## config.mk

```make
export PLATFORM = ihp-sg13g2
export DESIGN_NAME = control_pc_unit
export DESIGN_NICKNAME = d
export VERILOG_FILES = /design/src/rtl/control_pc_unit.sv
export SDC_FILE = /design/constraint.sdc
export NUM_CORES = 1
export LEC_CHECK = 0
export BUFFER_PORTS_ARGS = -buffer_cell sg13g2_buf_4
export CAP_MARGIN = 20
export CELL_PAD_IN_SITES_DETAIL_PLACEMENT = 0
export CELL_PAD_IN_SITES_GLOBAL_PLACEMENT = 1
export CORE_ASPECT_RATIO = 0.7
export CORE_MARGIN = 20
export CORE_UTILIZATION = 37
export DETAILED_ROUTE_END_ITERATION = 10
export HOLD_SLACK_MARGIN = 0.06
export PLACE_DENSITY_LB_ADDON = 0.1
export RECOVER_POWER = 25
export SYNTH_ARGS = -nofsm -noshare
export SYNTH_HDL_FRONTEND = slang
export SYNTH_SLANG_ARGS = --single-unit
```

## constraint.sdc

```tcl
create_clock -name clk -period 2.3 [get_ports clk]
set_clock_uncertainty 0.05 [all_clocks]
set_input_delay 0.115 -clock clk [delete_from_list [all_inputs] [get_ports clk]]
set_output_delay 0.115 -clock clk [all_outputs]
set_load 0.03 [all_outputs]
```

## src/rtl/control_pc_unit.sv

```systemverilog
// Single-cycle control decoder and program-counter datapath for a 13-bit word-addressed core.
// Decode is purely combinational; the only state is the PC register.
module control_pc_unit (
    input  logic        clk,
    input  logic        reset,
    input  logic [31:0] instr,
    input  logic        zero_flag,
    input  logic [12:0] rs_data,
    output logic [12:0] pc,
    output logic [12:0] pc_plus1,
    output logic [12:0] branch_target,
    output logic [12:0] next_pc,
    output logic [3:0]  alu_control,
    output logic        alu_src,
    output logic        reg_dst,
    output logic        mem_write,
    output logic        mem_read,
    output logic        beq,
    output logic        bne,
    output logic        jump,
    output logic        mem_to_reg,
    output logic        reg_write,
    output logic        jr,
    output logic        jal,
    output logic        sign_ext
);

    localparam logic [5:0] OP_RTYPE = 6'h00;
    localparam logic [5:0] OP_J     = 6'h02;
    localparam logic [5:0] OP_JAL   = 6'h03;
    localparam logic [5:0] OP_BEQ   = 6'h04;
    localparam logic [5:0] OP_BNE   = 6'h05;
    localparam logic [5:0] OP_ADDI  = 6'h08;
    localparam logic [5:0] OP_SLTI  = 6'h0A;
    localparam logic [5:0] OP_ANDI  = 6'h0C;
    localparam logic [5:0] OP_ORI   = 6'h0D;
    localparam logic [5:0] OP_LW    = 6'h23;
    localparam logic [5:0] OP_SW    = 6'h2B;

    localparam logic [5:0] FN_SLL   = 6'h00;
    localparam logic [5:0] FN_SRL   = 6'h02;
    localparam logic [5:0] FN_JR    = 6'h08;
    localparam logic [5:0] FN_ADD   = 6'h20;
    localparam logic [5:0] FN_SUB   = 6'h22;
    localparam logic [5:0] FN_AND   = 6'h24;
    localparam logic [5:0] FN_OR    = 6'h25;
    localparam logic [5:0] FN_NOR   = 6'h27;
    localparam logic [5:0] FN_SLT   = 6'h2A;

    localparam logic [3:0] ALU_AND  = 4'b0000;
    localparam logic [3:0] ALU_OR   = 4'b0001;
    localparam logic [3:0] ALU_ADD  = 4'b0010;
    localparam logic [3:0] ALU_SUB  = 4'b0110;
    localparam logic [3:0] ALU_SLT  = 4'b0111;
    localparam logic [3:0] ALU_SLL  = 4'b1000;
    localparam logic [3:0] ALU_SRL  = 4'b1001;
    localparam logic [3:0] ALU_NOR  = 4'b1100;

    logic [5:0]         op;
    logic [5:0]         funct;
    logic signed [12:0] imm13;
    logic               take_branch;
    logic               unused_bits;

    assign op    = instr[31:26];
    assign funct = instr[5:0];
    // Sign and zero extension agree on the low 13 bits, so one immediate serves both.
    assign imm13 = $signed(instr[12:0]);
    assign unused_bits = ^{instr[25:13], instr[11:6]};

    always_comb begin
        alu_control = ALU_ADD;
        alu_src     = 1'b0;
        reg_dst     = 1'b0;
        mem_write   = 1'b0;
        mem_read    = 1'b0;
        beq         = 1'b0;
        bne         = 1'b0;
        jump        = 1'b0;
        mem_to_reg  = 1'b0;
        reg_write   = 1'b0;
        jr          = 1'b0;
        jal         = 1'b0;
        sign_ext    = 1'b0;

        case (op)
            OP_RTYPE: begin
                if (funct == FN_JR) begin
                    jr = 1'b1;
                end else begin
                    // Unknown functs stay a full NOP; only recognised ones write rd.
                    reg_dst   = 1'b1;
                    reg_write = 1'b1;
                    case (funct)
                        FN_ADD:  alu_control = ALU_ADD;
                        FN_SUB:  alu_control = ALU_SUB;
                        FN_AND:  alu_control = ALU_AND;
                        FN_OR:   alu_control = ALU_OR;
                        FN_NOR:  alu_control = ALU_NOR;
                        FN_SLT:  alu_control = ALU_SLT;
                        FN_SLL:  alu_control = ALU_SLL;
                        FN_SRL:  alu_control = ALU_SRL;
                        default: begin
                            reg_dst   = 1'b0;
                            reg_write = 1'b0;
                        end
                    endcase
                end
            end
            OP_ADDI: begin
                alu_src   = 1'b1;
                reg_write = 1'b1;
                sign_ext  = 1'b1;
            end
            OP_SLTI: begin
                alu_src     = 1'b1;
                reg_write   = 1'b1;
                sign_ext    = 1'b1;
                alu_control = ALU_SLT;
            end
            OP_ANDI: begin
                alu_src     = 1'b1;
                reg_write   = 1'b1;
                alu_control = ALU_AND;
            end
            OP_ORI: begin
                alu_src     = 1'b1;
                reg_write   = 1'b1;
                alu_control = ALU_OR;
            end
            OP_LW: begin
                alu_src    = 1'b1;
                mem_read   = 1'b1;
                mem_to_reg = 1'b1;
                reg_write  = 1'b1;
                sign_ext   = 1'b1;
            end
            OP_SW: begin
                alu_src   = 1'b1;
                mem_write = 1'b1;
                sign_ext  = 1'b1;
            end
            OP_BEQ: begin
                beq         = 1'b1;
                sign_ext    = 1'b1;
                alu_control = ALU_SUB;
            end
            OP_BNE: begin
                bne         = 1'b1;
                sign_ext    = 1'b1;
                alu_control = ALU_SUB;
            end
            OP_J: begin
                jump = 1'b1;
            end
            OP_JAL: begin
                jump      = 1'b1;
                jal       = 1'b1;
                reg_write = 1'b1;
            end
            default: begin
            end
        endcase
    end

    // Next-PC selection; all adds wrap modulo 2^13.
    assign pc_plus1      = pc + 13'd1;
    assign branch_target = 13'($signed(pc_plus1) + imm13);
    assign take_branch   = (beq & zero_flag) | (bne & ~zero_flag);

    always_comb begin
        next_pc = pc_plus1;
        if (jr) begin
            next_pc = rs_data;
        end else if (jump) begin
            next_pc = instr[12:0];
        end else if (take_branch) begin
            next_pc = branch_target;
        end
    end

    // PC register stage.
    always_ff @(posedge clk) begin
        if (reset) begin
            pc <= 13'h0000;
        end else begin
            pc <= next_pc;
        end
    end

endmodule

```

* Yosys cells after proc, flatten, opt, wreduce, memory -nomap -nowiden
Index checks and enable logic that the tools add are counted.
** Storage, ports and cells
- Word-level logic and storage cells :: 53
- Output and inout bits :: 68
- Register bits :: 13
- Input bits :: 48
** Cells by class
- Bitwise operators :: 4
- Mux-type cells :: 20
- $add $sub $neg :: 2
- Reductions and logical operators :: 8
- Equal/unequal tests :: 18
** Operators with widths (number)
- == test 6 bit, second input constant :: 8
- 2-to-1 mux 13 bit :: 3
- == test 6 x 4 -> 1 bit, second input constant :: 5
- case mux 4 bit (7 select lines) :: 1
- case mux 4 bit (5 select lines) :: 1
- == test 6 x 2 -> 1 bit, second input constant :: 3
- OR reduction 6 bit :: 3
- adder 13 x 1 -> 13 bit, second input constant :: 1
- adder 13 bit :: 1
- 2-to-1 mux 1 bit :: 13
- == test 6 x 3 -> 1 bit, second input constant :: 2
- logical NOT 6 bit :: 2
- OR reduction 8 bit :: 1
- 2-to-1 mux 4 bit :: 1
- OR reduction 2 bit :: 2
- AND 1 bit :: 2
- case mux 1 bit (2 select lines) :: 1
- inverter 1 bit :: 1
- bitwise OR 1 bit :: 1

* Logic depth before layout (Yosys ltp)
Gate-level depths: netlist (run 1).
- Depth after elaboration :: 7
- Gate-level depth with buffers :: 15
- Gate-level depth less buffers :: 12

* Least setup slack after synthesis (run 1)
Ideal clock, no wire load.
- Path kind :: register to output
- From :: register pc[1]
- To :: output port next_pc[12]
- Cell stages (with the launch flop) :: 14
- Arrival :: 2367 ps
- Setup slack :: -232 ps
- Required time :: 2135 ps
- Path buffers :: 2
- Cell sequence :: dfrbpq_1 -> buf_8 -> nand3_1 -> buf_1 -> nor3_2 -> nand2_1 -> xnor2_1 -> or2_1 -> a21o_1 -> and3_1 -> a221oi_1 -> nor4_2 -> nor2_1 -> nor2_1
** On the way
- Cells in the longest elaborated chain, start to end :: 5
** RTL lines
- from (decl) :: line 9 : output logic [12:0] pc,
- from (signal assigned) :: line 187 : pc <= next_pc;
- adder 13 x 1 -> 13 bit :: line 167 : assign pc_plus1 = pc + 13'd1;
- via pc_plus1[9] :: line 10 : output logic [12:0] pc_plus1,
- adder 13 bit :: line 168 : assign branch_target = 13'($signed(pc_plus1) + imm13);
- via branch_target[12] :: line 11 : output logic [12:0] branch_target,
- 2-to-1 mux 13 bit :: line 177 : end else if (take_branch) begin
- 2-to-1 mux 13 bit :: line 175 : end else if (jump) begin
- 2-to-1 mux 13 bit :: line 173 : if (jr) begin
- to (decl) :: line 12 : output logic [12:0] next_pc,
The timed path passes the listed nets, and every way through them passes these cells.

* Final worst setup path (run 1)
- From :: register pc[2]
- To :: output port next_pc[10]
** On the way
- Cells in the longest elaborated chain, start to end :: 5
** RTL lines (line)
- adder 13 x 1 -> 13 bit * :: 167
- adder 13 bit :: 168
- 2-to-1 mux 13 bit * :: 177
- 2-to-1 mux 13 bit * :: 175
- 2-to-1 mux 13 bit * :: 173
Every way passes the cells marked *; elsewhere a longest branch is shown, timed or not.

==> results of run 1 <==
## cells by family (layout without fill, tap and decap cells)
kind of cell              Yosys count  count (layout)  synth area share (%)
AOI/OAI and AO/OA                 106             106                  23.9
other                               1              13                 0.157
buffers and inverters              61             243                  12.5
DFF                                13              13                  13.8
and+or+nand+nor                   184             184                  35.8
xor gates and xnor gates           35              35                  11.0
muxes                               7               7                  2.76
## cell usage after synthesis, types with 6 or more instances
cell      instances  area share [%]
a21o_1           14             3.9
a21oi_1          31             6.1
a221oi_1         14             4.4
and2_1           19             3.7
buf_1            19             3.0
buf_8             9             4.6
dfrbpq_1         13              14
inv_1            26             3.1
mux2_1            7             2.8
nand2_1          32             5.0
nand2b_1          6             1.2
nand3_1          18             3.5
nor2_1           40             6.3
nor2b_1          10             2.0
nor3_1           20             3.9
o21ai_1          41             8.1
or2_1             9             1.8
xnor2_1          24             7.6
xor2_1           11             3.5
## report_power, final
group	total (mW)	switching (mW)	internal, mW
sequential	0.327	0.00833	0.319
clock	0.0977	0.0480	0.0494
combinational	0.406	0.222	0.184
total	0.830	0.278	0.552
## worst max-delay path: stages (launching register included)
cell and delay, ns:
dfrbpq_2 0.23, nand3_1 0.12, buf_4 0.11, o21ai_1 0.15
and2_2 0.17, nor3_1 0.04, a221oi_1 0.18, buf_2 0.14
a21o_1 0.08, nand4_1 0.18, nand2_2 0.16, mux2_1 0.20
nor4_2 0.25, nor2_2 0.07, buf_4 0.10
## final timing paths
kind,endpoint,slack (ns),cells after the start
setup / recovery,next_pc[10],-0.21,14
setup reg to reg,pc[10]$_SDFF_PP0_,0.06,13
hold / removal,pc[11]$_SDFF_PP0_,0.08,3
hold reg to reg,pc[12]$_SDFF_PP0_,0.61,5
## per-layer routing
layer / GRT usage (%) / vias to the layer above / part of all wire [%] / routed length [um]
Metal1: - / 1781 / - / -
Metal2: 16.6 / 1529 / 44 / 6400
Metal3: 16.0 / 55 / 54 / 7870
Metal4: 0 / 0 / 2.3 / 331
Metal5: 0 / - / 0 / 0
## layout by cell type (no fill, tap or decap), drive strengths merged, types with 18 or more instances in the layout
| cell | Yosys | final |
|---|---|---|
| nor3 | 21 | 21 |
| nor2 | 42 | 42 |
| buf | 34 | 214 |
| nand3 | 18 | 18 |
| inv | 27 | 28 |
| xnor2 | 24 | 24 |
| o21ai | 41 | 41 |
| a21oi | 32 | 32 |
| and2 | 19 | 19 |
| nand2 | 34 | 34 |
## cell type report
| cell class | instances | area share (%) |
|---|---|---|
| multi-input combinational | 332 | 51.1 |
| inverter | 27 | 2.20 |
| clock buffer | 3 | 0.643 |
| tie | 13 | 1.39 |
| sequential | 13 | 9.56 |
| clock inverter | 1 | 0.0804 |
| timing repair buffer | 212 | 35.0 |
## timing repair
item | CTS | global route
hold endpoints to repair | 5 | 0
pin swaps | 20 | 41
setup buffers | 29 | 31
endpoints found under the setup margin | 7 | 13
hold buffers | 1 | 0
resized for setup | 8 | 26
==> reports/metrics.yaml, run 1 <==
status: "complete, but fails checks"
violations: "negative setup slack"
synthFlopType: "dfrbpq_1"
die_y_um: 133
finalPower_mw: 0.830
place.port_buffers: 102
r2r_start: "pc[2]$_SDFF_PP0_"
clock-sinks: 13
regMostFlops: "pc"
synthToLayoutAreaGrowth_pct: 47.0
drv_fanout: 0
die_area_um2: 23100
critPathArrivalTime_ns: 2.35
finalSetupViolCount: 8
rows: 23
antenna_found_initial: 0
worstPathMaxFanout: 6
grt_max_degree: 9
hold_start: "rs_data[11]"
dp_hpwl_mm: 12.0
ys_types: 36
vias: 3365
synthesis.area_um2: 4610
p_leak_nw: 339
core_um2: 11600
overflow: 0
initial_core_util_pct: 39.9
firstDrtPassIters: 4
drt_iter0_drc: 122
fin_crit_ns: 2.51
drive_gt1_share_pct: 25.6
synth-seq-cells: 13
ctsHtreeMaxLevel: 1
place_area_um2: 6190
fmax_ghz: 0.398
numCtsBuffers: 3
syn_area_per_cell_um2: 11.3
worst_setup_path_start_kind: "flop"
post-route-util_pct: 58.6
dp.cells: 543
fin_crit_sh_pct: 109
stdcell_area_um2: 6770
seqCellArea_um2: 648
root_buffer: "buf_4"
cap_violations: 0
drc: 0
setup_ws_ns: -0.211
wl_per_cell_um: 24.3
place.gp.congestion: 0.573
holdWs_ns: 0.0770
cp.required_ns: 2.13
hold_violations: 0
postRouteAntennaNets: 0
slew_violations: 0
drt_wl_total_mm: 14.6
clockBufferDepth: 2
tap_cells: 0
dp_slack_ns: 0.00964
rsz0062_at_grt: "yes"
largest_reg_flops: 13
chipWidth_um: 173
n_fill_cell: 711
grt_first_pass_wirelength_mm: 22.2
p_per_area_nw_per_um2: 123
largestRegisters: "pc x13"
insertedDiodeCount: 0
worst_setup_path_startpoint: "pc[2]$_SDFF_PP0_"
hold_path_class: "input pin to flop"
maxSlewHeadroom_pct: 82.7
ios: 116
critPathKind: "flop to output port"
clkTransAtPathRegs_ns: 0.05
yosysSeqAreaShare_pct: 13.8
grt_use_total_pct: 8.17
final_cells: 601
vias_per_cell: 5.60
final.setup.tns_ns: -0.780
grt_pass1_vias: 3467
synth_cells: 407
finalNetCount: 650
multi_input_area_um2: 3460
tightest_slew_ns: 0.433
cts_tree: "done"
clk_latency_ns: 0.17
irDropWorstVdd_uv: 8150
cp-end-kind: "output port"
yosys_warnings: 1
No activity file was read; power rests on OpenSTA's default activity.
==> inputs of run 2 (changes only) <==
- SETUP_SLACK_MARGIN: default -> 0.4
==> reports/metrics.yaml, run 2 (synthesis results as in run 1) <==
numCtsBuffers: 3  # unchanged
chipWidth_um: 173  # unchanged
worstPathMaxFanout: 7  # +1
p_int_mw: 0.562  # +1.8%
critPathArrivalTime_ns: 2.25  # -0.10 ns
die_area_um2: 23100  # unchanged
p_per_area_nw_per_um2: 123  # about the same
initial_core_util_pct: 39.9  # unchanged
root_buffer: "buf_4"
path_delay_family: "buffers and inverters"
ios: 116  # unchanged
hold_path_class: "input pin to flop"
worst_setup_path_startpoint: "pc[1]$_SDFF_PP0_"
largest_reg_flops: 13  # unchanged
clk_latency_ns: 0.18  # about the same
crit_buf_inv: 19  # +16
hold_depth: 3  # unchanged
multi_input_area_um2: 3530  # +1.9%
slew_violations: 0  # unchanged
cp_cell_sequence: "nand3_1 -> buf_4 -> nor3_2 -> nand2_2 -> xnor2_1 -> buf_2 -> buf_1 -> buf_1 -> buf_1 -> buf_1 -> buf_1 -> buf_1 -> buf_1 -> buf_1 -> buf_1 -> buf_1 -> buf_1 -> buf_1 -> buf_1 -> buf_1 -> buf_1 -> buf_2 -> buf_8"
violations: "negative setup slack"
drv_fanout: 0  # unchanged
place.gp.congestion: 0.569  # -0.85%
critPathKind: "flop to output port"
dr_wl_metal4_um: 339  # +2.4%
dp_slack_ns: 0.0292  # +0.0195 ns
clkTransAtPathRegs_ns: 0.05  # about the same
postRouteAntennaNets: 0  # unchanged
vias_per_cell: 5.66  # +1.1%
n_fill_cell: 695  # -2.3%
wl_metal3_mm: 7.22  # -8.2%
post-route-util_pct: 60.3  # +1.7 points
vias: 3515  # +4.5%
holdWs_ns: 0.0748  # -0.00219 ns
cts_tree: "done"
rows: 23  # unchanged
slowest_stage: "dfrbpq_2"
worst_setup_path_start_kind: "flop"
switchingPower_mw: 0.293  # +5.2%
seqCellArea_um2: 648  # unchanged
finalNetCount: 670  # +3.1%
clock-sinks: 13  # unchanged
hold_violations: 0  # unchanged
r2r_start: "pc[3]$_SDFF_PP0_"
netSwitchingFraction_pct: 34.2  # +0.73 points
tap_cells: 0  # unchanged
grt_use_total_pct: 8.49  # +0.32 points
max_stage_delay_ns: 0.24  # about the same
drive_gt1_share_pct: 25.6  # about the same
ctsHtreeMaxLevel: 1  # unchanged
clockBufferDepth: 2  # unchanged
clock_power_share_pct: 12.3  # +0.5 points
tightest_slew_ns: 0.249  # -0.184 ns
place.port_buffers: 102  # unchanged
fin_crit_sh_pct: 105  # -4.0 points
comb_power_share_pct: 49.6  # +0.7 points
seq_power_share_pct: 38.1  # -1.3 points
final_cell_mix: "buf_1 (118), buf_4 (90), o21ai_1 (41)"
worst_path_most_repeated_cell: "buf_1"
drt-metal2-wl_mm: 7.46  # +16%
firstDrtPassIters: 4  # unchanged
status: "complete, but fails checks"
grt_max_degree: 9  # unchanged
insertedDiodeCount: 0  # unchanged
regMostFlops: "pc"
core_um2: 11600  # unchanged
hold_start: "rs_data[11]"
wl_per_cell_um: 24.2  # -0.44%
maxSlewHeadroom_pct: 90.1  # +7.3 points
irDropWorstVdd_uv: 1380  # -83%
grt_pass1_vias: 3573  # +3.1%
path_depth: 23  # +9
fmax_ghz: 0.413  # +3.8%
ff2ff_path_depth: 15  # +2
fin_crit_ns: 2.42  # -0.0922 ns
cp-end-kind: "output port"
largestRegisters: "pc x13"
drt_wl_total_mm: 15.0  # +2.9%
grt_first_pass_wirelength_mm: 23.0  # +3.9%
cp.required_ns: 2.13  # about the same
finalSetupViolCount: 9  # +1
p_leak_nw: 330  # -2.6%
synthToLayoutAreaGrowth_pct: 51.2
setup_ws_ns: -0.119  # +0.0922 ns
die_y_um: 133  # unchanged
drt_iter0_drc: 180  # +48%
final_common_cell: "buf_1"
drc: 0  # unchanged
overflow: 0  # unchanged
dp_hpwl_mm: 12.0  # -0.34%
rsz0062_at_grt: "yes"
cap_violations: 0  # unchanged
antenna_found_initial: 0  # unchanged
-- run 2: changes by cell type in the layout (fill, tap and decap cells not counted), sizes merged --
cell | previous run | this run
buf | 214 | 234
-- run 2: repair_timing --
action	4_1_cts	5_1_grt
endpoints found under the hold margin	4	0
hold buffers	1	0
setup buffers	56	16
resized for setup	22	19
setup endpoints to repair	22	24
pin swaps	33	29
-- run 2: tightest hold or removal path, delay by kind of cell --
kind,cells,cell delay [ns]
buffers and inverters,2,0.10
AO/OA/AOI/OAI,1,0.06
-- run 2: path summary, 6_finish.rpt --
path / endpoint / slack, ns
max: pc_plus1[9] / -0.12
min: pc[11]$_SDFF_PP0_ / 0.07
max reg2reg: pc[10]$_SDFF_PP0_ / 0.07
min reg2reg: pc[12]$_SDFF_PP0_ / 0.60
-- run 2: area by class of cell --
type	count	share of cell area, %
clock buffer	3	0.625
timing repair buffer	232	35.9
tie	13	1.35
clock inverter	1	0.0781
multi-input combinational	332	50.6
inverter	27	2.13
sequential	13	9.29
-- run 2: per-layer routing --
layer	vias to the layer above	part of all wire [%]	global-route usage, %
Metal1	1824	-	-
Metal5	-	0	0
Metal3	85	48	14.8
Metal4	0	2.3	0
Metal2	1606	50	19.8
-- run 2: through the flow --
stage	total power [mW]	instance area, um^2	setup TNS, ns	cells
6_report	0.855	6970	-0.456	621
5_1_grt	0.898	6970	-2.19	621
4_1_cts	0.845	6850	-0.0769	605
3_5_place_dp	0.717	6220	0	544
3_3_place_gp	0.714	6220	0	544
2_1_floorplan	0.564	4750	-0.242	419
-- run 2: power groups by stage --
| stage | clock (mW) | sequential [mW] | combinational (mW) |
|---|---|---|---|
| global placement | 0 | 0.331 | 0.383 |
| global route | 0.114 | 0.326 | 0.458 |
| detailed placement | 0 | 0.331 | 0.386 |
| finish | 0.105 | 0.326 | 0.424 |
| CTS | 0.108 | 0.325 | 0.413 |
| floorplan | 0 | 0.336 | 0.228 |
==> inputs of run 3 (changes only) <==
- PLACE_DENSITY: default -> 0.85
- PLACE_DENSITY_LB_ADDON: 0.1 -> default
==> reports/metrics.yaml, run 3 (synthesis results as in run 1) <==
violations: "negative setup slack"
use_metal3_pct: 15.3  # +0.50 points
critPathArrivalTime_ns: 2.28  # +0.03 ns
finalPower_mw: 0.865  # +1.2%
dp_hpwl_mm: 12.1  # +1.3%
drc: 0  # unchanged
core_um2: 11600  # unchanged
hold_path_class: "input pin to flop"
max_stage_delay_ns: 0.22  # -0.02 ns
slew_violations: 0  # unchanged
insertedDiodeCount: 0  # unchanged
overflow: 0  # unchanged
final_cells: 634  # +2.1%
cp-end-kind: "output port"
busiest_layer: "Metal2"
synthToLayoutAreaGrowth_pct: 53.5
initial_core_util_pct: 39.9  # unchanged
firstDrtPassIters: 4  # unchanged
finalSetupViolCount: 10  # +1
tap_cells: 0  # unchanged
die_y_um: 133  # unchanged
finalNetCount: 683  # +1.9%
final_cell_mix: "buf_1 (121), buf_4 (85), o21ai_1 (41)"
regMostFlops: "pc"
ff2ff_path_depth: 24  # +9
worst_path_most_repeated_cell: "buf_1"
wl_per_cell_um: 24.8  # +2.6%
fin_crit_ns: 2.45  # +0.0273 ns
cp.required_ns: 2.13  # about the same
clock-sinks: 13  # unchanged
irDropWorstVdd_uv: 4660  # +240%
post-route-util_pct: 61.2  # +0.93 points
critPathKind: "flop to output port"
drv_fanout: 0  # unchanged
rsz0062_at_grt: "yes"
rows: 23  # unchanged
drt_wl_total_mm: 15.7  # +4.7%
numCtsBuffers: 3  # unchanged
dp.cells: 535  # -1.7%
worstPathMaxFanout: 5  # -2
multi_input_area_um2: 3510  # -0.46%
drt_iter0_drc: 259  # +44%
root_buffer: "buf_4"
fin_crit_sh_pct: 106  # +1.2 points
grt_first_pass_wirelength_mm: 23.7  # +3.1%
maxSlewHeadroom_pct: 89.6  # -0.50 points
dp_slack_ns: -0.0194  # -0.0486 ns
p_per_area_nw_per_um2: 122  # -0.34%
cap_violations: 0  # unchanged
setup_ws_ns: -0.146  # -0.0273 ns
hold_start: "rs_data[11]"
drive_gt1_share_pct: 27.0  # +1.4 points
chipWidth_um: 173  # unchanged
metal4_usage_pct: 0.699  # +0.70 points
place.port_buffers: 102  # unchanged
hold_path_end: "pc[11]$_SDFF_PP0_"
n_fill_cell: 668  # -3.9%
path_delay_family: "buffers and inverters"
ios: 116  # unchanged
fmax_ghz: 0.409  # -1.1%
p_leak_nw: 329  # -0.19%
r2r_start: "pc[2]$_SDFF_PP0_"
grt_use_total_pct: 8.79  # +0.30 points
cts_tree: "done"
cp_cell_sequence: "and3_2 -> o21ai_1 -> buf_2 -> nand2_2 -> o21ai_1 -> buf_1 -> buf_1 -> buf_1 -> buf_1 -> buf_1 -> buf_1 -> buf_1 -> buf_1 -> buf_1 -> buf_1 -> buf_2 -> nand3_1 -> o21ai_1 -> a221oi_1 -> o21ai_1 -> buf_4"
clk_latency_ns: 0.18  # about the same
hold_violations: 0  # unchanged
hold_depth: 3  # unchanged
grt_max_degree: 9  # unchanged
metal2_usage_pct: 19.8  # +0.020 points
largestRegisters: "pc x13"
final_common_cell: "buf_1"
vias_per_cell: 5.75  # +1.5%
clkTransAtPathRegs_ns: 0.05  # about the same
status: "complete, but fails checks"
grt_pass1_vias: 3636  # +1.8%
vias: 3643  # +3.6%
worst_setup_path_start_kind: "flop"
r2r_slack_ns: -0.10  # -0.17 ns
r2r-end: "pc[5]$_SDFF_PP0_"
antenna_found_initial: 0  # unchanged
tightest_slew_ns: 0.262  # +0.0125 ns
seqCellArea_um2: 648  # unchanged
crit_buf_inv: 13  # -6
ctsHtreeMaxLevel: 1  # unchanged
die_area_um2: 23100  # unchanged
postRouteAntennaNets: 0  # unchanged
largest_reg_flops: 13  # unchanged
clockBufferDepth: 2  # unchanged
place.gp.congestion: 0.554  # -2.6%
slowest_stage: "dfrbpq_2"
==> run 3: changes by cell type in the layout (fill, tap and decap cells not counted), moves of 2 or more <==
cell,change
nand2_2,+3
inv_1,-3
a21oi_2,-3
buf_2,+13
nand2_1,-3
inv_2,+2
buf_1,+3
buf_8,+2
a21oi_1,+3
buf_4,-5
nor3_1,+3
nor3_2,-3
==> run 3: how the worst max path moves through the flow <==
stage / from / cells past startpoint / slack, ns / end
floorplan: pc[3]$_SDFF_PP0_ / 13 / -0.14 / next_pc[11]
global placement: pc[2]$_SDFF_PP0_ / 12 / 0.07 / next_pc[11]
detailed placement: pc[2]$_SDFF_PP0_ / 12 / -0.02 / next_pc[11]
CTS: pc[1]$_SDFF_PP0_ / 21 / -0.02 / next_pc[5]
global route: pc[1]$_SDFF_PP0_ / 15 / -0.31 / next_pc[11]
finish: pc[2]$_SDFF_PP0_ / 21 / -0.15 / next_pc[5]
==> run 3: metrics by stage <==
| stage | hold WS, ns | instance area [um^2] | TNS (ns) |
|---|---|---|---|
| finish | 0.0702 | 7080 | -0.756 |
| global route | 0.0757 | 7080 | -3.14 |
| CTS | 0.0638 | 6920 | -0.0470 |
| detailed placement | 0.233 | 6150 | -0.0194 |
| global placement | 0.238 | 6150 | 0 |
| floorplan | 0.191 | 4750 | -0.242 |
==> run 3: layout make-up <==
cell class                 count  area share (%)
inverter                      27            2.23
sequential                    13            9.15
tie                           13            1.33
clock inverter                 1          0.0769
multi-input combinational    332            49.6
timing repair buffer         245            37.0
clock buffer                   3           0.615
==> run 3: worst reg2reg max path: cells and delay by family, from the launching register on <==
kind / cells / stage delay [ns]
AO/OA/AOI/OAI: 5 / 0.61
AND/OR/NAND/NOR: 4 / 0.32
flip-flops: 1 / 0.22
buffers and inverters: 15 / 1.09
==> run 3: routing by layer <==
layer   part of all wire [%]  wire length [um]
Metal5                  0.15                24
Metal4                   5.2               811
Metal3                    47              7350
Metal2                    48              7550
==> run 3: report_power, final <==
part           switching [mW]  internal [mW]  total [mW]
clock network          0.0589         0.0497       0.109
logic                   0.234          0.196       0.431
registers             0.00742          0.318       0.325
total                   0.301          0.564       0.865
==> run 3: timing repair <==
action / 4_1_cts / 5_1_grt
setup buffers: 78 / 16
hold endpoints to repair: 5 / 0
setup endpoints to repair: 21 / 32
pin swaps: 41 / 33
hold buffers: 1 / 0
resized for setup: 26 / 34
